[src/rtl/inv_mix_columns_seq.sv]
// Iterative dual-rail (WDDL-style) AES InvMixColumns engine.
// Each 32-bit column is evaluated in its own cycle, and a spacer cycle
// precedes every evaluation. The rails therefore see a fixed,
// data-independent switching profile.
// Ports:
//   clk, rst_n                    clock, asynchronous active-low reset
//   InvMix_In_T/F, In_Valid       input state rails plus handshake
//   In_Ready                      high only in IDLE
//   InvMix_Out_T/F, Out_Valid     result rails (spacer unless DONE)
//   Out_Ready                     downstream accept
//   Out_Err                       input held a (0,0) or (1,1) rail pair

// One output byte of a column, on both rails. Each element of colIn
// is {T byte, F byte}. colIn[0] is the byte that gets the 0e
// coefficient, followed by 0b, 0d and 09 in rotation order.
module inv_mix_columns_lane (
  input  logic [3:0][15:0] colIn,
  output logic [15:0]      byteOut
);
  // Dual-rail XOR. It maps spacer to spacer and codeword to codeword.
  function automatic logic [15:0] dXor(input logic [15:0] a, input logic [15:0] b);
    return {(a[15:8] & b[7:0]) | (a[7:0] & b[15:8]),
            (a[15:8] & b[15:8]) | (a[7:0] & b[7:0])};
  endfunction

  // Dual-rail xtime. Bit 7 is rotated into bit 0 and then XORed into
  // bits 1, 3 and 4, which gives the 0x1B reduction. Positions left
  // untouched receive a dual-rail constant 0 (T=0, F=1). A spacer
  // input still yields a spacer output.
  function automatic logic [15:0] dXtime(input logic [15:0] a);
    logic [15:0] rot, msk;
    rot = {a[14:8], a[15], a[6:0], a[7]};
    msk = {3'b000, a[15], a[15], 1'b0, a[15], 1'b0,
           3'b111, a[7],  a[7],  1'b1, a[7],  1'b1};
    return dXor(rot, msk);
  endfunction

  logic [3:0][15:0] x1, x2, x3;
  logic [15:0]      t0, t1, t2, t3;

  always_comb begin
    for (int i = 0; i < 4; i++) begin
      x1[i] = dXtime(colIn[i]);
      x2[i] = dXtime(x1[i]);
      x3[i] = dXtime(x2[i]);
    end
    t0      = dXor(dXor(x3[0], x2[0]), x1[0]);    // 0e
    t1      = dXor(dXor(x3[1], x1[1]), colIn[1]); // 0b
    t2      = dXor(dXor(x3[2], x2[2]), colIn[2]); // 0d
    t3      = dXor(x3[3], colIn[3]);              // 09
    byteOut = dXor(dXor(t0, t1), dXor(t2, t3));
  end
endmodule

module inv_mix_columns_seq #(
  parameter int N    = 128,
  parameter int Nb   = 4,
  parameter int BYTE = 8,
  parameter int WORD = 32
) (
  input  logic         clk,
  input  logic         rst_n,
  input  logic [N-1:0] InvMix_In_T,
  input  logic [N-1:0] InvMix_In_F,
  input  logic         In_Valid,
  output logic         In_Ready,
  output logic [N-1:0] InvMix_Out_T,
  output logic [N-1:0] InvMix_Out_F,
  output logic         Out_Valid,
  input  logic         Out_Ready,
  output logic         Out_Err
);
  typedef enum logic [1:0] {IDLE, PRE, EVAL, DONE} state_t;

  state_t          state;
  logic [1:0]      col;
  logic            err;
  logic [N-1:0]    capT, capF, resT, resF;
  logic [WORD-1:0] mixInT, mixInF, mixOutT, mixOutF;

  logic [Nb-1:0][15:0]         colDr;
  logic [Nb-1:0][Nb-1:0][15:0] laneIn;
  logic [Nb-1:0][15:0]         laneOut;

  // Column mux. It drives spacer in every state except EVAL, so each
  // evaluation is preceded by a full precharge of the network.
  always_comb begin
    mixInT = '0;
    mixInF = '0;
    if (state == EVAL)
      for (int c = 0; c < Nb; c++)
        if (col == 2'(c)) begin
          mixInT = capT[N-1-c*WORD -: WORD];
          mixInF = capF[N-1-c*WORD -: WORD];
        end
  end

  genvar r, i;
  generate
    for (r = 0; r < Nb; r++) begin : gLane
      assign colDr[r] = {mixInT[WORD-1-r*BYTE -: BYTE], mixInF[WORD-1-r*BYTE -: BYTE]};
      // Output byte r takes the inputs rotated so that a[r] carries 0e.
      for (i = 0; i < Nb; i++) begin : gRot
        assign laneIn[r][i] = colDr[(r+i)%Nb];
      end
      inv_mix_columns_lane uLane (.colIn(laneIn[r]), .byteOut(laneOut[r]));
      assign mixOutT[WORD-1-r*BYTE -: BYTE] = laneOut[r][15:8];
      assign mixOutF[WORD-1-r*BYTE -: BYTE] = laneOut[r][7:0];
    end
  endgenerate

  always_ff @(posedge clk or negedge rst_n) begin
    if (!rst_n) begin
      state <= IDLE;
      col   <= '0;
      err   <= 1'b0;
      capT  <= '0;
      capF  <= '0;
      resT  <= '0;
      resF  <= '0;
    end else begin
      case (state)
        IDLE: if (In_Valid) begin
          capT  <= InvMix_In_T;
          capF  <= InvMix_In_F;
          resT  <= '0;
          resF  <= '0;
          err   <= |(~(InvMix_In_T ^ InvMix_In_F));
          col   <= '0;
          state <= PRE;
        end
        PRE: state <= EVAL;
        EVAL: begin
          // On a rail error the result stays spacer, but the sequence
          // still runs to completion so the timing does not depend on data.
          if (!err)
            for (int c = 0; c < Nb; c++)
              if (col == 2'(c)) begin
                resT[N-1-c*WORD -: WORD] <= mixOutT;
                resF[N-1-c*WORD -: WORD] <= mixOutF;
              end
          if (col == 2'(Nb-1)) state <= DONE;
          else begin
            col   <= col + 2'd1;
            state <= PRE;
          end
        end
        DONE: if (Out_Ready) begin
          err   <= 1'b0;
          state <= IDLE;
        end
        default: state <= IDLE;
      endcase
    end
  end

  assign In_Ready     = (state == IDLE);
  assign Out_Valid    = (state == DONE);
  assign Out_Err      = (state == DONE) && err;
  assign InvMix_Out_T = (state == DONE) ? resT : '0;
  assign InvMix_Out_F = (state == DONE) ? resF : '0;
endmodule

[config.mk]
export PLATFORM = asap7
export DESIGN_NAME = inv_mix_columns_seq
export DESIGN_NICKNAME = d
export VERILOG_FILES = /design/src/rtl/inv_mix_columns_seq.sv
export SDC_FILE = /design/constraint.sdc
export NUM_CORES = 2
export LEC_CHECK = 0
export BUFFER_PORTS_ARGS = -buffer_cell BUFx2_ASAP7_75t_R
export CORE_MARGIN = 1
export CORE_UTILIZATION = 54
export CORNER = TC
export DETAILED_ROUTE_END_ITERATION = 16
export PLACE_DENSITY = 0.8
export SLEW_MARGIN = 20
export SYNTH_ARGS = -nofsm -noshare
export SYNTH_HDL_FRONTEND = slang
export SYNTH_HIERARCHICAL = 1
export SYNTH_MINIMUM_KEEP_SIZE = 0
export SYNTH_SLANG_ARGS = --single-unit
[constraint.sdc]
# times in ps, capacitances in fF
create_clock -name clk -period 520 [get_ports clk]
set_input_delay 52 -clock clk [delete_from_list [all_inputs] [get_ports clk]]
set_output_delay 52 -clock clk [all_outputs]
set_load 2 [all_outputs]
==> flow_summary_export.csv <==
group,metric,value,unit
layout,layout_common_cells,"BUFx2 (1132), AO22x1 (758), NOR2x1 (642), AO21x1 (549)",
synth,synth_top_cell_area_share,37.7,%
global_routing,grt_pass1_vias,39996,
worst_setup_path,path_max_fanout,32,
synth,synthDistinctLibCells,29,
clock_tree,cts_tree,"done",
synth,synth_area,520,um2
power,p_per_area,8480,mW/mm2
layout,mostFrequentLayoutCell,"BUFx2",
floorplanning,pin_count,519,
power,total_leakage_power,486,nW
floorplanning,std_cell_rows,114,
synth,synthTopCellsByArea,"DFFASRHQNx1 (38%), AO22x1 (20%), NOR2x1 (11%), AO21x1 (9.2%), XNOR2x2 (3.9%)",
floorplanning,dieWidth,33.0,um
worst_setup_path,end_kind,"flip-flop",
global_routing,grt_max_degree,94,
layout,syn_to_final_growth,24.5,%
power,p_seq_share,27.6,%
detailed_routing,drc_errors,0,
run,cap_violations,0,
layout,nNetsFinal,5562,
worst_setup_path,worstPathRequired,602,ps
power,p_switching,0.00248,W
worst_setup_path,crit_family,"compound AO/OA/AOI/OAI gates",
clock_tree,cts_max_path_buffers,3,
clock_tree,cts_buffers,29,
detailed_routing,vias,47295,
placed_design,numPortBuffers,518,
floorplanning,die-area,0.00109,mm2
layout,diodes,0,
worst_setup_path,reg2reg_slack,-22,ps
worst_setup_path,reg2reg_from,"col[0]",
global_routing,track_usage,17.9,%
power,internal_power,0.00301,W
timing,worst_slew_pin_slew,288,ps
global_routing,grt_pass1_wl,24100,um
power,swShare,45.1,%
detailed_routing,antenna_left,0,
synth,yosys_warnings,36,
clock_tree,h-tree-depth,1,
timing,slew_headroom,10.0,%
worst_setup_path,cp_cell_sequence,"BUFx6f > BUFx10 > NAND2x1 > OA211x2 > OA21x2 > BUFx3 > AO22x1 > AO22x1 > AO22x1 > AO22x1 > AO22x1 > AO22x2 > AND3x1 > AO21x1",
power,irDropWorstVdd,4790,uV
worst_setup_path,r2r_end,"resT[116]",
layout,finalInstanceArea,647,um2
synth,yosys.area.top_type,"DFFASRHQNx1",
placed_design,dp_hpwl,11700,um
detailed_routing,routed_wl,17100,um
clock_tree,cts.sinks,517,
clock_tree,clkTransAtPathRegs,18,ps
floorplanning,start_util,54.5,%
timing,finalCriticalPeriod,542,ps
worst_setup_path,crit_buf_inv,3,
synth,synthCells,3664,
timing,max_freq,1850,MHz
clock_tree,clk_latency,113,ps
synth,synth.yosys.seq_area_share,37.7,%
timing,setup_viol,126,
worst_setup_path,startpoint,"col[0]",
timing,clock-skew-final,17.1,ps
detailed_routing,via_per_inst,8.43,
detailed_routing,avgRoutedWirePerCell,3.06,um
worst_setup_path,crit_top_cell,"AO22x1",
detailed_routing,drt_first_pass_iters,6,
global_routing,grt-ovfl-total,0,
worst_setup_path,crit_type,"flip-flop to flip-flop",
worst_hold_path,hold_path.class,"input port to flip-flop",
timing,hold_violations,0,
worst_setup_path,endpoint,"resT[116]",
timing,setup_slack,-21.5,ps
detailed_routing,drt-initial-drc-count,1322,
worst_setup_path,worstPathArrival,624,ps
clock_tree,cts-root-buf,"BUFx8",
placed_design,routabilityCongestion,0.660,
power,p_comb_share,56.4,%
status,violations,"setup timing",
timing,rsz0062_at_grt,"yes",
worst_setup_path,crit_slowest_cell,"DFFASRHQNx1",
floorplanning,core,954,um2
power,pwr-share-clk,16.0,%
worst_setup_path,slowest_delay,78,ps
synth,syn_area_per_cell,0.142,um2
synth,synth-seq-cells,517,
timing,finalMaxSlewViolations,0,
layout,layout-drive-gt1-share,36.4,%
placed_design,place_area,585,um2
worst_setup_path,start_kind,"flip-flop",
worst_setup_path,r2r_cells,14,
floorplanning,die_y,33.0,um
power,total_power,0.00549,W
status,status,"finished with violations",
worst_setup_path,worst-path-stages,14,
timing,min_period_over_period,104,%
[registers in the layout, summed over array words and instances, names as in the netlist]
name / count
err: 1
col: 2
state: 2
capT: 128
resT: 128
capF: 128
resF: 128
[tightest hold or removal path, stage by stage]
cell and delay [ps]:
BUFx2 15, BUFx2 21, AND2x2 22, AO21x1 17
[Yosys cell counts]
| cell | number |
|---|---|
| OAI21x1 | 1 |
| DFFASRHQNx1 | 517 |
| AND3x1 | 67 |
| BUFx2 | 193 |
| AOI22x1 | 24 |
| OA31x2 | 1 |
| OA211x2 | 128 |
| AO31x2 | 1 |
| INVx1 | 133 |
| AO21x1 | 549 |
| OR5x1 | 9 |
| OAI22x1 | 8 |
| OA21x2 | 69 |
| NAND3x1 | 1 |
| NAND2x1 | 154 |
| BUFx12f | 21 |
| BUFx6f | 5 |
| OR3x1 | 3 |
| OR4x1 | 28 |
| BUFx4f | 2 |
| AO22x2 | 24 |
| OR2x2 | 1 |
| XNOR2x2 | 128 |
| TIEHIx1 | 1 |
| BUFx3 | 26 |
| NOR2x1 | 642 |
| AND2x2 | 134 |
| AO22x1 | 793 |
| AOI21x1 | 1 |
[power groups by stage]
stage / Clock, W / Sequential, W / Combinational, W
6_report: 0.000879 / 0.00152 / 0.00309
5_1_grt: 0.000905 / 0.00152 / 0.00317
4_1_cts: 0.000869 / 0.00150 / 0.00290
3_5_place_dp: 0 / 0.00152 / 0.00268
3_3_place_gp: 0 / 0.00151 / 0.00264
2_1_floorplan: 0 / 0.00149 / 0.00227
[how the worst min path moves through the flow]
stage                    startpoint  endpoint  slack, ps  depth (start not counted)
global placement              rst_n  resT[48]         68                          1
detailed placement            rst_n  resT[80]         68                          1
floorplan                     rst_n   capF[0]         31                          0
CTS                  InvMix_In_F[3]   capF[3]      0.008                          4
finish              InvMix_In_F[88]  capF[88]          5                          4
global route         InvMix_In_F[3]   capF[3]        0.3                          4
[layout make-up]
cell class / instances / area [um2]
Inverter: 133 / 5.85
Clock inverter: 14 / 2.30
Clock buffer: 40 / 10.3
Multi-Input combinational cell: 2767 / 296
Timing Repair Buffer: 1337 / 106
Fill cell: 4318 / 307
Tie cell: 517 / 22.6
Sequential cell: 517 / 196
Tap cell: 286 / 8.34
[through the flow]
step	setup WS [ps]	util (%)	hold slack (ps)	instances	setup TNS [ps]
CTS	-4.39	67.4	0.00767	5592	-22.2
finish	-21.5	67.8	4.58	5611	-777
global placement	8.33	61.4	67.6	4925	0
floorplan	1.10	-	30.8	4180	0
detailed placement	1.08	61.4	68.2	4925	0
global route	-22.9	67.8	0.294	5611	-1679
[cells by family (layout without fill, tap and decap cells)]
| kind of cell | Yosys count | after routing | synth area share, % |
|---|---|---|---|
| buf+inv | 380 | 1524 | 5.51 |
| simple gates | 1039 | 1039 | 17.6 |
| flops | 517 | 517 | 37.7 |
| xor+xnor | 128 | 128 | 3.95 |
| other cells | 1 | 517 | 0.00842 |
| compound gates | 1599 | 1600 | 35.2 |
[repair_timing]
item                                    in CTS  in global routing
endpoints found under the hold margin      325                  0
setup buffers                                2                 11
hold buffers                               609                  0
pin swaps                                    0                  6
cloned                                       2                  4
endpoints found under the setup margin      11                220
[per-layer routing]
metal	share of wire, %	global-route usage, %	routed length [um]	vias up
M4	17	5.88	2960	661
M2	28	38.8	4840	25126
M1	-	-	-	16125
M5	5.4	5.72	930	44
M3	49	37.5	8380	5337
M7	0.023	0.0411	4	-
M6	0.18	0.0343	31	2
Note: power is estimated with default switching activity, not from simulation.
